[src/rtl/rcn_pkg.sv]
// Shared definitions for the RCN ring: slot field positions and slave FSM encoding.
package rcn_pkg;

  localparam int RCN_VALID   = 63;
  localparam int RCN_PEND    = 62;
  localparam int RCN_WR      = 61;
  localparam int RCN_ID_HI   = 60;
  localparam int RCN_ID_LO   = 55;
  localparam int RCN_MASK_HI = 54;
  localparam int RCN_MASK_LO = 51;
  localparam int RCN_ADDR_HI = 50;
  localparam int RCN_ADDR_LO = 32;
  localparam int RCN_DATA_HI = 31;
  localparam int RCN_DATA_LO = 0;

  typedef enum logic [1:0] {
    ST_IDLE = 2'd0,
    ST_BUSY = 2'd1,
    ST_RESP = 2'd2
  } rcn_state_t;

endpackage

[src/rtl/rcn_slave_node.sv]
// RCN ring responder: consumes requests hitting its address window, runs them on the
// local CS/ACK port, then drops the response into the first empty ring slot.
module rcn_slave_node
  import rcn_pkg::*;
#(
  parameter logic [18:0] ADDR_BASE = 19'h00000,
  parameter logic [18:0] ADDR_MASK = 19'h7FF00
) (
  input  logic        CLK,
  input  logic        RST,
  input  logic [63:0] RCN_IN,
  output logic [63:0] RCN_OUT,
  output logic        CS,
  output logic        WE,
  output logic [18:0] ADDR,
  output logic [3:0]  WMASK,
  output logic [31:0] WDATA,
  input  logic [31:0] RDATA,
  input  logic        ACK
);

  // Local port handshake: CS rises with a latched request and stays high until a
  // single-cycle ACK; ACK outside CS is meaningless and ignored.
  rcn_state_t  state, state_d;
  logic [63:0] rcn_q, rcn_d;
  logic        cs_q, cs_d;
  logic        we_q, we_d;
  logic [5:0]  id_q, id_d;
  logic [3:0]  mask_q, mask_d;
  logic [18:0] addr_q, addr_d;
  logic [31:0] data_q, data_d;
  logic        hit;

  assign hit = RCN_IN[RCN_VALID] & RCN_IN[RCN_PEND] &
               ((RCN_IN[RCN_ADDR_HI:RCN_ADDR_LO] & ADDR_MASK) == (ADDR_BASE & ADDR_MASK));

  always_comb begin
    state_d = state;
    rcn_d   = RCN_IN;
    cs_d    = cs_q;
    we_d    = we_q;
    id_d    = id_q;
    mask_d  = mask_q;
    addr_d  = addr_q;
    data_d  = data_q;
    case (state)
      ST_IDLE: begin
        if (hit) begin
          we_d    = RCN_IN[RCN_WR];
          id_d    = RCN_IN[RCN_ID_HI:RCN_ID_LO];
          mask_d  = RCN_IN[RCN_MASK_HI:RCN_MASK_LO];
          addr_d  = RCN_IN[RCN_ADDR_HI:RCN_ADDR_LO];
          data_d  = RCN_IN[RCN_DATA_HI:RCN_DATA_LO];
          rcn_d   = '0;
          cs_d    = 1'b1;
          state_d = ST_BUSY;
        end
      end
      ST_BUSY: begin
        // Writes answer with the data they wrote, so data_q is only replaced on reads.
        if (ACK) begin
          if (!we_q) data_d = RDATA;
          cs_d    = 1'b0;
          state_d = ST_RESP;
        end
      end
      ST_RESP: begin
        if (!RCN_IN[RCN_VALID]) begin
          rcn_d   = {1'b1, 1'b0, we_q, id_q, mask_q, addr_q, data_q};
          state_d = ST_IDLE;
        end
      end
      default: state_d = ST_IDLE;
    endcase
  end

  always_ff @(posedge CLK) begin
    if (RST) begin
      state  <= ST_IDLE;
      rcn_q  <= '0;
      cs_q   <= 1'b0;
      we_q   <= 1'b0;
      id_q   <= '0;
      mask_q <= '0;
      addr_q <= '0;
      data_q <= '0;
    end else begin
      state  <= state_d;
      rcn_q  <= rcn_d;
      cs_q   <= cs_d;
      we_q   <= we_d;
      id_q   <= id_d;
      mask_q <= mask_d;
      addr_q <= addr_d;
      data_q <= data_d;
    end
  end

  assign RCN_OUT = rcn_q;
  assign CS      = cs_q;
  assign WE      = we_q;
  assign ADDR    = addr_q;
  assign WMASK   = mask_q;
  assign WDATA   = data_q;

endmodule

[config.mk]
export PLATFORM = asap7
export DESIGN_NAME = rcn_slave_node
export DESIGN_NICKNAME = d
export VERILOG_FILES = /design/src/rtl/rcn_pkg.sv /design/src/rtl/rcn_slave_node.sv
export SDC_FILE = /design/constraint.sdc
export NUM_CORES = 1
export LEC_CHECK = 0
export ABC_CLOCK_PERIOD_IN_PS = 432
export BUFFER_PORTS_ARGS = -buffer_cell BUFx2_ASAP7_75t_R
export CORE_MARGIN = 1
export CORE_UTILIZATION = 27
export CORNER = TC
export DETAILED_ROUTE_END_ITERATION = 16
export GPL_TIMING_DRIVEN = 0
export HOLD_SLACK_MARGIN = 10.0
export PLACE_DENSITY_LB_ADDON = 0.2
export SLEW_MARGIN = 20
export SYNTH_ARGS = -nofsm -noshare
export SYNTH_HDL_FRONTEND = slang
export SYNTH_SLANG_ARGS = --single-unit
[constraint.sdc]
# times in ps, capacitances in fF
create_clock -name CLK -period 432 [get_ports CLK]
set_input_delay 64.8 -clock CLK [delete_from_list [all_inputs] [get_ports CLK]]
set_output_delay 64.8 -clock CLK [all_outputs]
set_load 0.5 [all_outputs]
[asap7_excerpts/config.mk]
# Excerpt of asap7/config.mk
# A value set with ?= is a default, which the design's own settings replace.
export DONT_USE_CELLS          = *x1p*_ASAP7* *xp*_ASAP7*
export DONT_USE_CELLS          += SDF* ICG*
export MIN_ROUTING_LAYER       ?= M2
export MIN_CLK_ROUTING_LAYER   ?= M4
export MAX_ROUTING_LAYER       ?= M7
[asap7_excerpts/tech.lef]
# Excerpt of asap7/lef/asap7_tech_1x_201209.lef
LAYER M2
  TYPE ROUTING ;
  DIRECTION HORIZONTAL ;
  WIDTH 0.018 ;
  PITCH 0.045 0.036 ;
END M2
LAYER M3
  TYPE ROUTING ;
  DIRECTION VERTICAL ;
  PITCH 0.036 ;
  WIDTH 0.018 ;
END M3
LAYER M4
  TYPE ROUTING ;
  DIRECTION HORIZONTAL ;
  PITCH 0.048 ;
  WIDTH 0.024 ;
END M4
LAYER M5
  TYPE ROUTING ;
  DIRECTION VERTICAL ;
  PITCH 0.048 ;
  WIDTH 0.024 ;
END M5
LAYER M6
  TYPE ROUTING ;
  DIRECTION HORIZONTAL ;
  PITCH 0.064 ;
  WIDTH 0.032 ;
END M6
LAYER M7
  TYPE ROUTING ;
  DIRECTION VERTICAL ;
  PITCH 0.064 ;
  WIDTH 0.032 ;
  TYPE ROUTING ;
  DIRECTION VERTICAL ;
END M7
# Excerpt of asap7/lef/asap7sc7p5t_28_R_1x_220121a.lef
SITE asap7sc7p5t
  CLASS CORE ;
  SIZE 0.054 BY 0.270 ;
END asap7sc7p5t
[asap7_excerpts/setRC.tcl]
# Excerpt of asap7/setRC.tcl
# kohm/um and fF/um, for estimates until the routed wires are extracted.
set_layer_rc -layer M2 -resistance 4.62311E-02 -capacitance 1.84542E-01
set_layer_rc -layer M3 -resistance 3.63251E-02 -capacitance 1.53955E-01
set_layer_rc -layer M4 -resistance 2.03083E-02 -capacitance 1.89434E-01
set_layer_rc -layer M5 -resistance 1.93005E-02 -capacitance 1.71593E-01
set_layer_rc -layer M6 -resistance 1.18619E-02 -capacitance 1.76146E-01
set_layer_rc -layer M7 -resistance 1.25311E-02 -capacitance 1.47030E-01
set_wire_rc -signal -resistance 3.23151E-02 -capacitance 1.73323E-01
set_wire_rc -clock -resistance 5.13971E-02 -capacitance 1.44549E-01
[asap7_excerpts/cells.lib]
/* Excerpt of the cell library that the flow read, with its values unchanged. Cells: for some kinds
   of gate, the type with the most total area after synthesis of the first run. It also covers part
   of the worst setup path after layout of the first run. Delay tables are given for some arcs of
   that path, cut to the rows and columns near its slews and loads. Where several tables fit an
   arc's edges, the slowest sets its delay; tables that set no delay on this path are left out. All
   files have the units and conditions of the first. Everything else is left out. */
/* asap7/lib/NLDM/asap7sc7p5t_AO_RVT_TT_nldm_211120.lib.gz */
library (asap7sc7p5t_AO_RVT_TT_nldm_211120) {
  delay_model : table_lookup;
  capacitive_load_unit (1,ff);
  leakage_power_unit : "1pW";
  time_unit : "1ps";
  voltage_unit : "1V";
  input_threshold_pct_fall : 50;
  input_threshold_pct_rise : 50;
  nom_temperature : 25;
  nom_voltage : 0.7;
  output_threshold_pct_fall : 50;
  output_threshold_pct_rise : 50;
  slew_lower_threshold_pct_fall : 10;
  slew_lower_threshold_pct_rise : 10;
  slew_upper_threshold_pct_fall : 90;
  slew_upper_threshold_pct_rise : 90;
  operating_conditions (PVT_0P7V_25C) {
    process : 1;
    temperature : 25;
    voltage : 0.7;
  }
  lu_table_template (delay_template_7x7_x1) {
    variable_1 : input_net_transition;
    variable_2 : total_output_net_capacitance;
  }
  cell (AO32x1_ASAP7_75t_R) {
    area : 0.11664;
    leakage_power () {
      value : 118.948;
    }
    pin (Y) {
      direction : output;
      function : "(A1 * A2 * A3) + (B1 * B2)";
      max_capacitance : 46.08;
      timing () {
        related_pin : "B1";
        timing_sense : positive_unate;
        timing_type : combinational;
        when : "(A1 * A2 * !A3 * B2)";
        cell_fall (delay_template_7x7_x1) {
          index_1 ("10, 20");
          index_2 ("0.72, 1.44");
          values ( \
            "29.5465, 33.0748", \
            "32.463, 35.9005" \
          );
        }
      }
    }
    pin (A1) {
      direction : input;
      capacitance : 0.502399;
    }
    pin (A2) {
      direction : input;
      capacitance : 0.416872;
    }
    pin (A3) {
      direction : input;
      capacitance : 0.465327;
    }
    pin (B1) {
      direction : input;
      capacitance : 0.443051;
    }
    pin (B2) {
      direction : input;
      capacitance : 0.401133;
    }
  }
}
/* asap7/lib/NLDM/asap7sc7p5t_INVBUF_RVT_TT_nldm_220122.lib.gz */
library (asap7sc7p5t_INVBUF_RVT_TT_nldm_211120) {
  lu_table_template (delay_template_7x7_x1) {
    variable_1 : input_net_transition;
    variable_2 : total_output_net_capacitance;
  }
  cell (BUFx2_ASAP7_75t_R) {
    area : 0.0729;
    pin (Y) {
      direction : output;
      function : "A";
      max_capacitance : 92.16;
      timing () {
        related_pin : "A";
        timing_sense : positive_unate;
        timing_type : combinational;
        cell_rise (delay_template_7x7_x1) {
          index_1 ("5, 10, 20, 40");
          index_2 ("5.76, 11.52");
          values ( \
            "26.5415, 38.1179", \
            "28.3809, 39.8884", \
            "31.5351, 43.0399", \
            "37.1229, 48.6769" \
          );
        }
      }
    }
    pin (A) {
      direction : input;
      capacitance : 0.534279;
    }
  }
}
/* asap7/lib/NLDM/asap7sc7p5t_OA_RVT_TT_nldm_211120.lib.gz */
library (asap7sc7p5t_OA_RVT_TT_nldm_211120) {
  lu_table_template (delay_template_7x7_x1) {
    variable_1 : input_net_transition;
    variable_2 : total_output_net_capacitance;
  }
  cell (OA211x2_ASAP7_75t_R) {
    area : 0.11664;
    leakage_power () {
      value : 158.446;
    }
    pin (Y) {
      direction : output;
      function : "(A1 * B * C) + (A2 * B * C)";
      max_capacitance : 92.16;
    }
    pin (A1) {
      direction : input;
      capacitance : 0.488092;
    }
    pin (A2) {
      direction : input;
      capacitance : 0.516908;
    }
    pin (B) {
      direction : input;
      capacitance : 0.393812;
    }
    pin (C) {
      direction : input;
      capacitance : 0.404454;
    }
  }
  cell (OAI21x1_ASAP7_75t_R) {
    area : 0.11664;
    pin (Y) {
      direction : output;
      function : "(!A1 * !A2) + (!B)";
      max_capacitance : 46.08;
      timing () {
        related_pin : "A2";
        timing_sense : negative_unate;
        timing_type : combinational;
        cell_rise (delay_template_7x7_x1) {
          index_1 ("10, 20, 40, 80");
          index_2 ("2.88, 5.76, 11.52");
          values ( \
            "20.1832, 31.3675, 53.6559", \
            "22.8561, 34.0502, 56.3046", \
            "27.9083, 39.3948, 61.8334", \
            "35.5232, 49.1045, 72.5953" \
          );
        }
      }
    }
    pin (A1) {
      direction : input;
      capacitance : 1.1124;
    }
    pin (A2) {
      direction : input;
      capacitance : 0.952497;
    }
    pin (B) {
      direction : input;
      capacitance : 1.25069;
    }
  }
}
/* asap7/lib/NLDM/asap7sc7p5t_SEQ_RVT_TT_nldm_220123.lib */
library (asap7sc7p5t_SEQ_RVT_TT_nldm_220123) {
  cell (DFFHQNx1_ASAP7_75t_R) {
    area : 0.2916;
    leakage_power () {
      value : 229.737;
    }
    pin (QN) {
      direction : output;
      function : "IQN";
      max_capacitance : 46.08;
    }
    pin (CLK) {
      direction : input;
      capacitance : 0.474736;
    }
    pin (D) {
      direction : input;
      capacitance : 0.558822;
    }
    ff (IQN,IQNN) {
      clocked_on : "CLK";
      next_state : "!D";
    }
  }
}
/* asap7/lib/NLDM/asap7sc7p5t_SIMPLE_RVT_TT_nldm_211120.lib.gz */
library (asap7sc7p5t_SIMPLE_RVT_TT_nldm_211120) {
  lu_table_template (delay_template_7x7_x1) {
    variable_1 : input_net_transition;
    variable_2 : total_output_net_capacitance;
  }
  cell (OR5x1_ASAP7_75t_R) {
    area : 0.11664;
    pin (Y) {
      direction : output;
      function : "(A) + (B) + (C) + (D) + (E)";
      max_capacitance : 46.08;
      timing () {
        related_pin : "A";
        timing_sense : positive_unate;
        timing_type : combinational;
        cell_fall (delay_template_7x7_x1) {
          index_1 ("10, 20, 40, 80");
          index_2 ("1.44, 2.88");
          values ( \
            "42.1319, 49.4016", \
            "44.2094, 51.4692", \
            "49.4377, 56.6735", \
            "58.7202, 66.1094" \
          );
        }
      }
    }
    pin (A) {
      direction : input;
      capacitance : 0.516661;
    }
    pin (B) {
      direction : input;
      capacitance : 0.469667;
    }
    pin (C) {
      direction : input;
      capacitance : 0.468006;
    }
    pin (D) {
      direction : input;
      capacitance : 0.468636;
    }
    pin (E) {
      direction : input;
      capacitance : 0.505944;
    }
  }
}
Cells and area after synthesis of the first run, for the excerpt's cell types
{"cell": "DFFHQNx1", "count": 129, "total_area_um2": 37.616}
{"cell": "AO32x1", "count": 58, "total_area_um2": 6.765}
{"cell": "OA211x2", "count": 54, "total_area_um2": 6.299}
{"cell": "BUFx2", "count": 45, "total_area_um2": 3.280}
{"cell": "OR5x1", "count": 3, "total_area_um2": 0.350}
{"cell": "OAI21x1", "count": 1, "total_area_um2": 0.117}
{"cell": "types not in the excerpt (15)", "count": 294, "total_area_um2": 20.325}
{"cell": "all cells", "count": 584, "total_area_um2": 74.752}

Cell delays on the worst setup path of the routed design of the first run
Extracted parasitics: loads include the wires, and delays are computed at the effective capacitance, not at the whole load.
{"block": "layout_launch", "path_type": "register to register", "launch_clk_at_ps": 82.6}
{"cell": "DFFHQNx1", "pins": "CLK -> QN", "edge_in_out": "rise -> rise", "input_wire_delay_ps": 0.0, "input_slew_ps": 15.5, "output_load_fF": 0.55, "arc_delay_ps": 49.2, "t_out_ps": 131.9}
{"cell": "BUFx2", "pins": "A -> Y", "edge_in_out": "rise -> rise", "input_wire_delay_ps": 0.0, "input_slew_ps": 15.9, "output_load_fF": 8.00, "arc_delay_ps": 34.2, "t_out_ps": 166.1}
{"cell": "INVx1", "pins": "A -> Y", "edge_in_out": "rise -> fall", "input_wire_delay_ps": 0.5, "input_slew_ps": 40.6, "output_load_fF": 3.22, "arc_delay_ps": 25.8, "t_out_ps": 192.3}
{"cell": "OR5x1", "pins": "A -> Y", "edge_in_out": "fall -> fall", "input_wire_delay_ps": 0.4, "input_slew_ps": 30.9, "output_load_fF": 1.56, "arc_delay_ps": 47.6, "t_out_ps": 240.4}
{"cell": "OAI21x1", "pins": "A2 -> Y", "edge_in_out": "fall -> rise", "input_wire_delay_ps": 0.1, "input_slew_ps": 22.6, "output_load_fF": 4.09, "arc_delay_ps": 28.1, "t_out_ps": 268.6}
{"cell": "NOR2x2", "pins": "B -> Y", "edge_in_out": "rise -> fall", "input_wire_delay_ps": 0.2, "input_slew_ps": 44.2, "output_load_fF": 4.35, "arc_delay_ps": 23.8, "t_out_ps": 292.6}
{"cell": "BUFx6f", "pins": "A -> Y", "edge_in_out": "fall -> fall", "input_wire_delay_ps": 0.3, "input_slew_ps": 26.6, "output_load_fF": 7.84, "arc_delay_ps": 26.2, "t_out_ps": 319.1}
{"cell": "BUFx6f", "pins": "A -> Y", "edge_in_out": "fall -> fall", "input_wire_delay_ps": 0.5, "input_slew_ps": 15.3, "output_load_fF": 7.63, "arc_delay_ps": 21.5, "t_out_ps": 341.1}
{"cell": "AO32x1", "pins": "B1 -> Y", "edge_in_out": "fall -> fall", "input_wire_delay_ps": 2.8, "input_slew_ps": 17.4, "output_load_fF": 0.77, "arc_delay_ps": 31.9, "t_out_ps": 375.8}
{"block": "layout_path_end", "arrival_time_ps": 375.9, "t_required_ps": 508.0, "setup_slack_ps": 132.1}

==> results by group, run 1 <==
Critical path
  – Worst setup EP type: flip-flop
  – CP required: 508 ps
  – CP Launch Type: flip-flop
  – Critical Path AT: 376 ps
  – Kind of critical path: reg -> reg
  – Critical Path Fanout Max: 10

Layout
  – Final Cell Area: 105 µm²
  – Fin util: 0.386
  – # fillers: 1443
  – Area Overhead vs Synth: 41.1%
  – Layout cell share with drive strength beyond 1: 0.479
  – Ant. Diodes: 0
  – Final nets: 983

Floorplan
  – I/O pin cnt: 220
  – Die footprint: 347 µm²
  – Initial Utilization: 0.274
  – Chip width: 18.6 µm
  – Die span in y: 18.6 µm
  – Row count: 61
  – Core Region: 273 µm²

Detailed routing
  – DRT Wirelength: 2310 µm
  – Post-route DRC: 0
  – Detailed router's first-iteration violation count: 114
  – Routed vias/inst: 6.48
  – Antenna-violating nets left: 0
  – Drt pass-1 iters: 4
  – Drt wl/cell: 2.26 µm
  – Vias: 6600

Synthesis
  – Largest family of logic cells by synthesized area: compound AO/OA/AOI/OAI gates
  – Syn Inst Count: 584
  – Area share of the largest cell type after synthesis: 0.503
  – Synth cell types: 21
  – Adder-cell area share of the yosys netlist: 0
  – YS warnings: 1
  – XOR/XNOR Fraction of Synth Area: 0
  – Syn avg cell area: 0.128 µm²
  – Synthesis-stage register bit count: 129
  – Top-count cell post-synth: INVx1
  – Compound-cell area share of the yosys netlist: 0.226
  – Simple-gate share of the synthesized area: 0.142
  – Ys flop type: DFFHQNx1
  – Post-synthesis sequential area ratio: 0.503
  – Post-synth ARST share: 0
  – Syn nets: 683
  – Area contributors post-synth: DFFHQNx1, AO32x1, OA211x2
  – Mapped cell area: 74.8 µm²
  – Top cell type by total area after synthesis: DFFHQNx1
  – Synth cell count leaders: INVx1, DFFHQNx1, AO32x1

Power and ir drop
  – P per Cell Area: 8150 nW/µm²
  – Net Switching: 0.208 mW
  – LEAKAGE: 99.6 nW
  – Sequential share of power: 0.421
  – Power Internal: 0.652 mW
  – Peak VDD IR: 0.00251 V
  – Sw Ratio: 0.242
  – Comb power frac: 0.078
  – Clk pwr share: 0.500

Timing
  – Max-slew violations: 0
  – Final setup viols: 0
  – Final period util: 0.694
  – Hold Fails Final Rpt: 0
  – Worst slew pin tran: 80.0 ps
  – Worst Skew: 8.13 ps
  – Total negative slack: 0 ps
  – RSZ-0062 raised after global routing: false
  – Relative slew slack: 0.750
  – Fin crit period: 300 ps
  – Achievable frequency: 3330 MHz

Global routing
  – Pin count of the biggest net entering global routing: 17
  – GRT overflow: 0
  – First-pass GRT wire length: 3380 µm
  – GR Util All Layers: 0.0791
  – Vias in the first global route: 6321

Clocking
  – Worst skew pair latency: 87 ps
  – Root Buffer: BUFx4
  – TritonCTS buffer count: 17
  – CTS tree: done
  – CTS H-tree lvls: 4
  – Reg clk slew, reported paths: 17 ps
  – Clock sink count: 129
  – CTS max path bufs: 2

Placement
  – # port buffers: 219
  – Placed Area: 94.3 µm²
  – DPL Wire Length: 1690 µm
  – Routability Congestion: 0.550

Run status
  – Status: complete, no violations

Worst hold path
  – Worst hold path class: in -> reg

Run
  – Max-capacitance violation count: 0
[worst paths after layout]
path         startpoint          end  slack [ps]  depth (start not counted)
max reg2reg    state[1]  RCN_OUT[26]         132                          8
min          RCN_IN[48]  RCN_OUT[48]          15                          2
min reg2reg     ADDR[8]      ADDR[8]          55                          1
max            state[1]  RCN_OUT[26]         132                          8
[per-layer routing]
layer	track usage	share of wire	vias up	wire [µm]
M7	0	0	-	0
M6	0	0	0	0
M5	0.0252	0.042	2	98
M4	0.0383	0.11	121	247
M3	0.139	0.42	429	964
M2	0.189	0.43	3458	996
M1	-	-	2590	-
[power by group through the flow]
stage,Sequential [mW],Combinational [mW],Clock (mW)
detailed placement,0.374,0.0584,0
global route,0.362,0.0715,0.447
floorplan,0.374,0.0244,0
finish,0.362,0.0675,0.430
global placement,0.374,0.0586,0
CTS,0.363,0.0682,0.433
[through the flow]
step	setup slack [ps]	hold slack, ps	total power, mW	std cells
floorplan	145	53.1	0.398	584
finish	132	14.7	0.860	1019
global placement	94.0	54.8	0.433	925
global route	116	10.1	0.881	1019
CTS	131	11.4	0.864	1018
detailed placement	94.9	54.7	0.432	925
[cells in the final DEF (no fill, tap or decap), types with 4 or more instances in the layout]
master / instances
OA211x2: 54
OR3x1: 33
NAND2x1: 24
BUFx10: 16
BUFx2: 326
DFFHQNx1: 129
INVx5: 4
AO21x1: 34
OA21x2: 5
OR4x1: 4
INVx1: 132
AND3x1: 34
AND2x2: 5
NOR2x1: 13
AO32x1: 58
[sequential cells by signal, summed over array words and instances, names as in the netlist]
name and flops:
RCN_OUT 64, CS 1, state 2, WDATA 32, id_q 6, WE 1, ADDR 19, WMASK 4
[repair_timing]
item	in CTS	in global routing
setup buffers	0	0
endpoints found under the hold margin	61	1
resized for setup	0	0
hold buffers	61	1
[layout make-up]
| type | count | area, µm² | area share |
|---|---|---|---|
| Clock inverter | 11 | 1.88 | 0.0178 |
| Multi-Input combinational cell | 273 | 27.5 | 0.261 |
| Inverter | 132 | 5.77 | 0.0547 |
| Clock buffer | 21 | 4.80 | 0.0455 |
| Sequential cell | 129 | 37.6 | 0.357 |
| Tap cell | 122 | 3.56 | 0.0337 |
| Buffer | 50 | 3.83 | 0.0364 |
| Timing Repair Buffer | 281 | 20.5 | 0.194 |
[logic make-up (layout without fill, tap and decap cells)]
logic type      after synthesis  count (layout)
compound gates              154             154
buf+inv                     182             495
simple gates                119             119
flops                       129             129
[worst max-delay path, cell delays in order, from the launching register on]
cell and delay, ps:
DFFHQNx1 49, BUFx2 34, INVx1 26, OR5x1 48, OAI21x1 28, NOR2x2 24, BUFx6f 26, BUFx6f 21
AO32x1 32
Note: power is estimated with default switching activity, not from simulation.
==> inputs of run 2 (changes only) <==
- ABC_AREA: not set -> 1
- ABC_CLOCK_PERIOD_IN_PS: 432 -> 310
- clock period: 432 -> 310 ps (I/O delays scaled with it)
==> results by group, run 2 <==
Floorplan
  – Row count: 69 (+13%)
  – Initial Utilization: 0.272 (-0.00138)
  – Core Region: 349 µm² (+28%)
  – Die footprint: 431 µm² (+24%)
  – I/O pin cnt: 220 (unchanged)
  – Die span in y: 20.8 µm (+11%)
  – Chip width: 20.8 µm (+11%)

Global routing
  – Pin count of the biggest net entering global routing: 17 (unchanged)
  – First-pass GRT wire length: 4010 µm (+19%)
  – GRT overflow: 0 (unchanged)
  – GR Util All Layers: 0.0758 (-0.00334)
  – Vias in the first global route: 7445 (+18%)

Synthesis
  – Synth cell types: 26 (+24%)
  – Synth cell count leaders: INVx1, DFFHQNx1, NAND2x1
  – Top cell type by total area after synthesis: DFFHQNx1
  – Area share of the largest cell type after synthesis: 0.396 (-0.108)
  – Area contributors post-synth: DFFHQNx1, AOI21x1, NAND2x1
  – Syn nets: 848 (+24%)
  – Ys flop type: DFFHQNx1
  – Top-count cell post-synth: INVx1
  – Post-synthesis sequential area ratio: 0.396 (-0.108)
  – Syn avg cell area: 0.127 µm² (-0.81%)
  – Synthesis-stage register bit count: 129 (unchanged)
  – YS warnings: 1 (unchanged)
  – Syn Inst Count: 749 (+28%)
  – Mapped cell area: 95.1 µm² (+27%)
  – Post-synth ARST share: 0 (unchanged)

Layout
  – Layout cell share with drive strength beyond 1: 0.400 (-0.0796)
  – Ant. Diodes: 0 (unchanged)
  – Fin util: 0.374 (-0.0119)
  – Final nets: 1215 (+24%)
  – Final Cell Area: 131 µm² (+24%)
  – Commonest non-fill, non-tap cell in the layout: BUFx2
  – Most frequent cells in the layout: BUFx2, INVx1, DFFHQNx1, NAND2x1, AOI21x1
  – Area Overhead vs Synth: 37.5%
  – Max FFs per register: 64 (unchanged)
  – Finished Layout Cells: 1266 (+24%)

Clocking
  – Hold Buf Count CTS: 130 (+110%)
  – Worst skew pair latency: 86 ps (about the same)
  – Reg clk slew, reported paths: 16 ps (about the same)
  – Clock sink count: 129 (unchanged)
  – Post-cts resize count: 0 (unchanged)
  – TritonCTS buffer count: 17 (unchanged)
  – CTS max path bufs: 2 (unchanged)
  – Setup bufs post-CTS: 0 (unchanged)
  – CTS tree: done
  – CTS H-tree lvls: 4 (unchanged)
  – Root Buffer: BUFx4

Power and ir drop
  – Power Internal: 0.978 mW (+50%)
  – Sequential share of power: 0.405 (-0.016)
  – Sw Ratio: 0.217 (-0.0251)
  – LEAKAGE: 120 nW (+20%)
  – Clk pwr share: 0.494 (-0.006)
  – Peak VDD IR: 0.00442 V (+76%)
  – Comb power frac: 0.100 (+0.022)
  – P per Cell Area: 9550 nW/µm² (+17%)
  – Net Switching: 0.271 mW (+30%)
  – Final total power: 1.25 mW (+45%)

Timing
  – Worst slew pin tran: 94.9 ps (+14.9 ps)
  – Fin crit period: 289 ps (-11.1 ps)
  – Max-slew violations: 0 (unchanged)
  – Total negative slack: 0 ps (unchanged)
  – Hold slack final: 15.6 ps (+0.917 ps)
  – Setup ws final: 21.2 ps (-111 ps)
  – Final setup viols: 0 (unchanged)
  – Achievable frequency: 3460 MHz (+3.8%)
  – Hold Fails Final Rpt: 0 (unchanged)
  – Final period util: 0.932 (+0.237)
  – RSZ-0062 raised after global routing: false
  – Worst Skew: 4.94 ps (-3.19 ps)
  – Relative slew slack: 0.704 (-0.0465)

Placement
  – Placed insts: 1105 (+19%)
  – DPL Wire Length: 1970 µm (+16%)
  – Routability Congestion: 0.544 (-1.1%)
  – Worst slack, placed: 18.6 ps (-76.2 ps)
  – # port buffers: 218 (-0.46%)
  – Placed Area: 115 µm² (+22%)

Run
  – Max-capacitance violation count: 0 (unchanged)

Detailed routing
  – Detailed router's first-iteration violation count: 112 (-1.8%)
  – Drt pass-1 iters: 4 (unchanged)
  – Post-route DRC: 0 (unchanged)
  – Vias: 7534 (+14%)
  – Antenna-violating nets left: 0 (unchanged)
  – Drt wl/cell: 2.09 µm (-7.4%)
  – Routed vias/inst: 5.95 (-8.1%)
  – DRT Wirelength: 2650 µm (+15%)

Worst hold path
  – Worst hold path class: in -> reg
  – Hold path start: RST

Critical path
  – CP Launch Type: flip-flop
  – Worst flop-to-flop path startpoint: state[1]
  – CP required: 379 ps (-129 ps)
  – CP startpoint: state[1]
  – Worst setup EP type: flip-flop
  – Kind of critical path: reg -> reg
  – Critical Path AT: 357 ps (-19 ps)
  – Critical Path Fanout Max: 10 (unchanged)

Run status
  – Status: complete, no violations
==> run 2: kinds of logic after synthesis <==
family / after synthesis / synth area share
simple gates: 244 / 0.257
compound gates: 188 / 0.230
buf+inv: 188 / 0.117
flops: 129 / 0.396
==> run 2: layout make-up <==
type,count,area (µm²)
fill,1788,218
multi-input combinational,432,46.3
sequential,129,37.6
timing repair buffer,348,25.4
clock buffer,28,6.01
inverter,134,5.99
buffer,54,5.15
tap,138,4.02
clock inverter,3,0.219
==> run 2: critical path: stages (launching register included) <==
cell	delay, ps
DFFHQNx1	48
BUFx3	29
INVx1	24
AND3x1	41
BUFx3	39
BUFx2	52
NAND2x1	19
AOI21x1	14
==> run 2: path summary, 6_finish.rpt <==
| kind | end | slack [ps] | depth (start not counted) |
|---|---|---|---|
| worst min register to register | ADDR[4] | 53 | 1 |
| worst min-delay path | RCN_OUT[39] | 16 | 3 |
| worst max-delay path | RCN_OUT[3] | 21 | 7 |
| worst max register to register | RCN_OUT[3] | 21 | 7 |
==> run 2: power by group through the flow <==
stage | Sequential (mW) | Clock (mW) | Combinational, mW
floorplan | 0.520 | 0 | 0.0487
global placement | 0.521 | 0 | 0.0988
detailed placement | 0.521 | 0 | 0.0986
CTS | 0.506 | 0.626 | 0.127
global route | 0.506 | 0.642 | 0.133
finish | 0.506 | 0.617 | 0.125
==> run 2: layer usage <==
| metal | track usage | routed length, µm |
|---|---|---|
| M7 | 0 | 0 |
| M6 | 0 | 0 |
| M5 | 0.0266 | 117 |
| M4 | 0.0315 | 233 |
| M3 | 0.143 | 1200 |
| M2 | 0.170 | 1110 |
==> inputs of run 3 (changes only) <==
- CORE_UTILIZATION: 27 -> 53
==> results by group, run 3 (synthesized netlist as in run 2, its figures left out) <==
Layout
  – Finished Layout Cells: 1229 (-2.9%)
  – Max FFs per register: 64 (unchanged)
  – Most frequent cells in the layout: BUFx2, INVx1, DFFHQNx1, NAND2x1, AOI21x1
  – Ant. Diodes: 0 (unchanged)
  – # fillers: 887 (-50%)
  – Final nets: 1217 (+0.16%)
  – Commonest non-fill, non-tap cell in the layout: BUFx2
  – Area Overhead vs Synth: 36.0%
  – Final Cell Area: 129 µm² (-1.1%)
  – Layout cell share with drive strength beyond 1: 0.401 (+0.00159)

Clocking
  – Setup bufs post-CTS: 0 (unchanged)
  – Reg clk slew, reported paths: 16 ps (about the same)
  – CTS H-tree lvls: 4 (unchanged)
  – Worst skew pair latency: 86 ps (about the same)
  – Post-cts resize count: 0 (unchanged)
  – TritonCTS buffer count: 17 (unchanged)
  – Clock sink count: 129 (unchanged)
  – Root Buffer: BUFx4
  – CTS tree: done
  – CTS max path bufs: 2 (unchanged)

Floorplan
  – Die footprint: 237 µm² (-45%)
  – Row count: 49 (-29%)
  – Chip width: 15.4 µm (-26%)
  – I/O pin cnt: 220 (unchanged)
  – Core Region: 176 µm² (-49%)
  – Initial Utilization: 0.539 (+0.266)
  – Die span in y: 15.4 µm (-26%)

Placement
  – DPL Wire Length: 1650 µm (-16%)
  – Routability Congestion: 0.569 (+4.7%)
  – # port buffers: 218 (unchanged)
  – Placed insts: 1065 (-3.6%)
  – Placed Area: 114 µm² (-1.0%)

Global routing
  – Most used routing layer: M2
  – Pin count of the biggest net entering global routing: 17 (unchanged)
  – GR Util All Layers: 0.118 (+0.0419)
  – First-pass GRT wire length: 3620 µm (-9.8%)
  – Global routing usage on M2: 0.249 (+0.0786)
  – GRT overflow: 0 (unchanged)
  – M3 Track Usage GR: 0.236 (+0.0929)
  – Vias in the first global route: 7453 (+0.11%)
  – M4 global-route usage: 0.0417 (+0.0103)

Timing
  – Fin crit period: 286 ps (-2.54 ps)
  – Final period util: 0.923 (-0.00820)
  – Relative slew slack: 0.709 (+0.00502)
  – Max-slew violations: 0 (unchanged)
  – RSZ-0062 raised after global routing: false
  – Worst slew pin tran: 93.3 ps (-1.61 ps)
  – Total negative slack: 0 ps (unchanged)
  – Hold Fails Final Rpt: 0 (unchanged)
  – Achievable frequency: 3490 MHz (+0.89%)
  – Final setup viols: 0 (unchanged)
  – Hold slack final: 18.8 ps (+3.21 ps)
  – Worst Skew: 8.52 ps (+3.58 ps)

Critical path
  – Slowest stage delay, CP: 50 ps (-2 ps)
  – R2r worst-path depth: 7 (unchanged)
  – Worst flop-to-flop path startpoint: state[1]
  – Worst setup EP type: flip-flop
  – CP Launch Type: flip-flop
  – Crit path top cell by count: BUFx3
  – R2R Path End: RCN_OUT[1]
  – Critical Path Fanout Max: 10 (unchanged)
  – Critical Path AT: 353 ps (-5 ps)
  – R2R setup slack: 24 ps (+3 ps)
  – Delay-heaviest family, CP: buffers and inverters
  – Worst-path cell chain: BUFx3, INVx1, AND3x1, BUFx3, BUFx2, NAND2x1, AOI21x1
  – CP required: 376 ps (-2 ps)
  – Kind of critical path: reg -> reg
  – Crit path max-delay cell type: BUFx2
  – CP Buf/Inv Count: 4 (unchanged)

Power and ir drop
  – Sequential share of power: 0.426 (+0.021)
  – Sw Ratio: 0.243 (+0.0260)
  – Power Internal: 0.899 mW (-8.0%)
  – Clk pwr share: 0.469 (-0.025)
  – Comb power frac: 0.105 (+0.005)
  – Peak VDD IR: 0.00471 V (+6.7%)
  – Net Switching: 0.288 mW (+6.6%)
  – LEAKAGE: 119 nW (-0.77%)
  – P per Cell Area: 9180 nW/µm² (-3.8%)

Run
  – Max-capacitance violation count: 0 (unchanged)

Detailed routing
  – Post-route DRC: 0 (unchanged)
  – Vias: 7733 (+2.6%)
  – Detailed router's first-iteration violation count: 113 (+0.89%)
  – DRT Wirelength: 2270 µm (-15%)
  – Drt wl/cell: 1.84 µm (-12%)
  – Antenna-violating nets left: 0 (unchanged)
  – Drt pass-1 iters: 3 (-1)
  – Routed vias/inst: 6.29 (+5.7%)

Worst hold path
  – Worst hold path class: in -> reg
  – Hold path depth: 5 (+2)
  – Hold Path Sink: id_q[1]
  – Hold path start: RCN_IN[56]

Run status
  – Status: complete, no violations
## run 3: changes by cell type in the layout (fill, tap and decap cells not counted), sizes merged
cell     change
BUF          -5
CKINVDC      +1
INV          +7
## run 3: how the worst max path moves through the flow
| stage | start | end | slack [ps] | cells after the start |
|---|---|---|---|---|
| finish | state[1] | RCN_OUT[1] | 24 | 7 |
| floorplan | state[1] | RCN_OUT[0] | 58 | 7 |
| global placement | state[1] | RCN_OUT[1] | 32 | 7 |
| detailed placement | state[1] | RCN_OUT[1] | 32 | 7 |
| CTS | state[1] | RCN_OUT[1] | 30 | 7 |
| global route | state[1] | RCN_OUT[1] | 17 | 7 |
## run 3: cell type report
| cell class | count | area (µm²) | area share |
|---|---|---|---|
| Clock inverter | 11 | 1.28 | 0.00992 |
| Buffer | 54 | 5.15 | 0.0398 |
| Multi-Input combinational cell | 432 | 46.3 | 0.358 |
| Sequential cell | 129 | 37.6 | 0.291 |
| Tap cell | 98 | 2.86 | 0.0221 |
| Inverter | 134 | 5.99 | 0.0463 |
| Timing Repair Buffer | 350 | 25.5 | 0.197 |
| Clock buffer | 21 | 4.56 | 0.0353 |
## run 3: power groups by stage
stage | logic, mW | clock network [mW] | registers [mW]
after floorplan | 0.0487 | 0 | 0.520
after global placement | 0.0965 | 0 | 0.521
after detailed placement | 0.0967 | 0 | 0.521
after CTS | 0.124 | 0.560 | 0.506
after global routing | 0.131 | 0.577 | 0.505
final | 0.125 | 0.557 | 0.506
## run 3: worst register-to-register path: cells and delay by family, from the launching register on
| kind | cells | stage delay, ps |
|---|---|---|
| flip-flops | 1 | 48 |
| AO/OA/AOI/OAI | 1 | 14 |
| buffers and inverters | 4 | 143 |
| AND/OR/NAND/NOR | 2 | 61 |
## run 3: routing by layer
metal | part of all wire | routed length [µm]
M2 | 0.36 | 825
M6 | 0 | 0
M5 | 0.058 | 132
M4 | 0.098 | 222
M3 | 0.48 | 1090
M7 | 0 | 0
## run 3: through the flow
stage	worst slack [ps]	total power, mW	util
final	23.7	1.19	0.733
after global placement	32.1	0.617	0.645
after detailed placement	31.9	0.617	0.645
after floorplan	58.5	0.569	-
after global routing	17.3	1.21	0.733
after CTS	29.7	1.19	0.732
## run 3: timing repair
action / in CTS / in global routing
hold buffers: 129 / 3
endpoints found under the setup margin: 0 / 0
endpoints found under the hold margin: 85 / 10
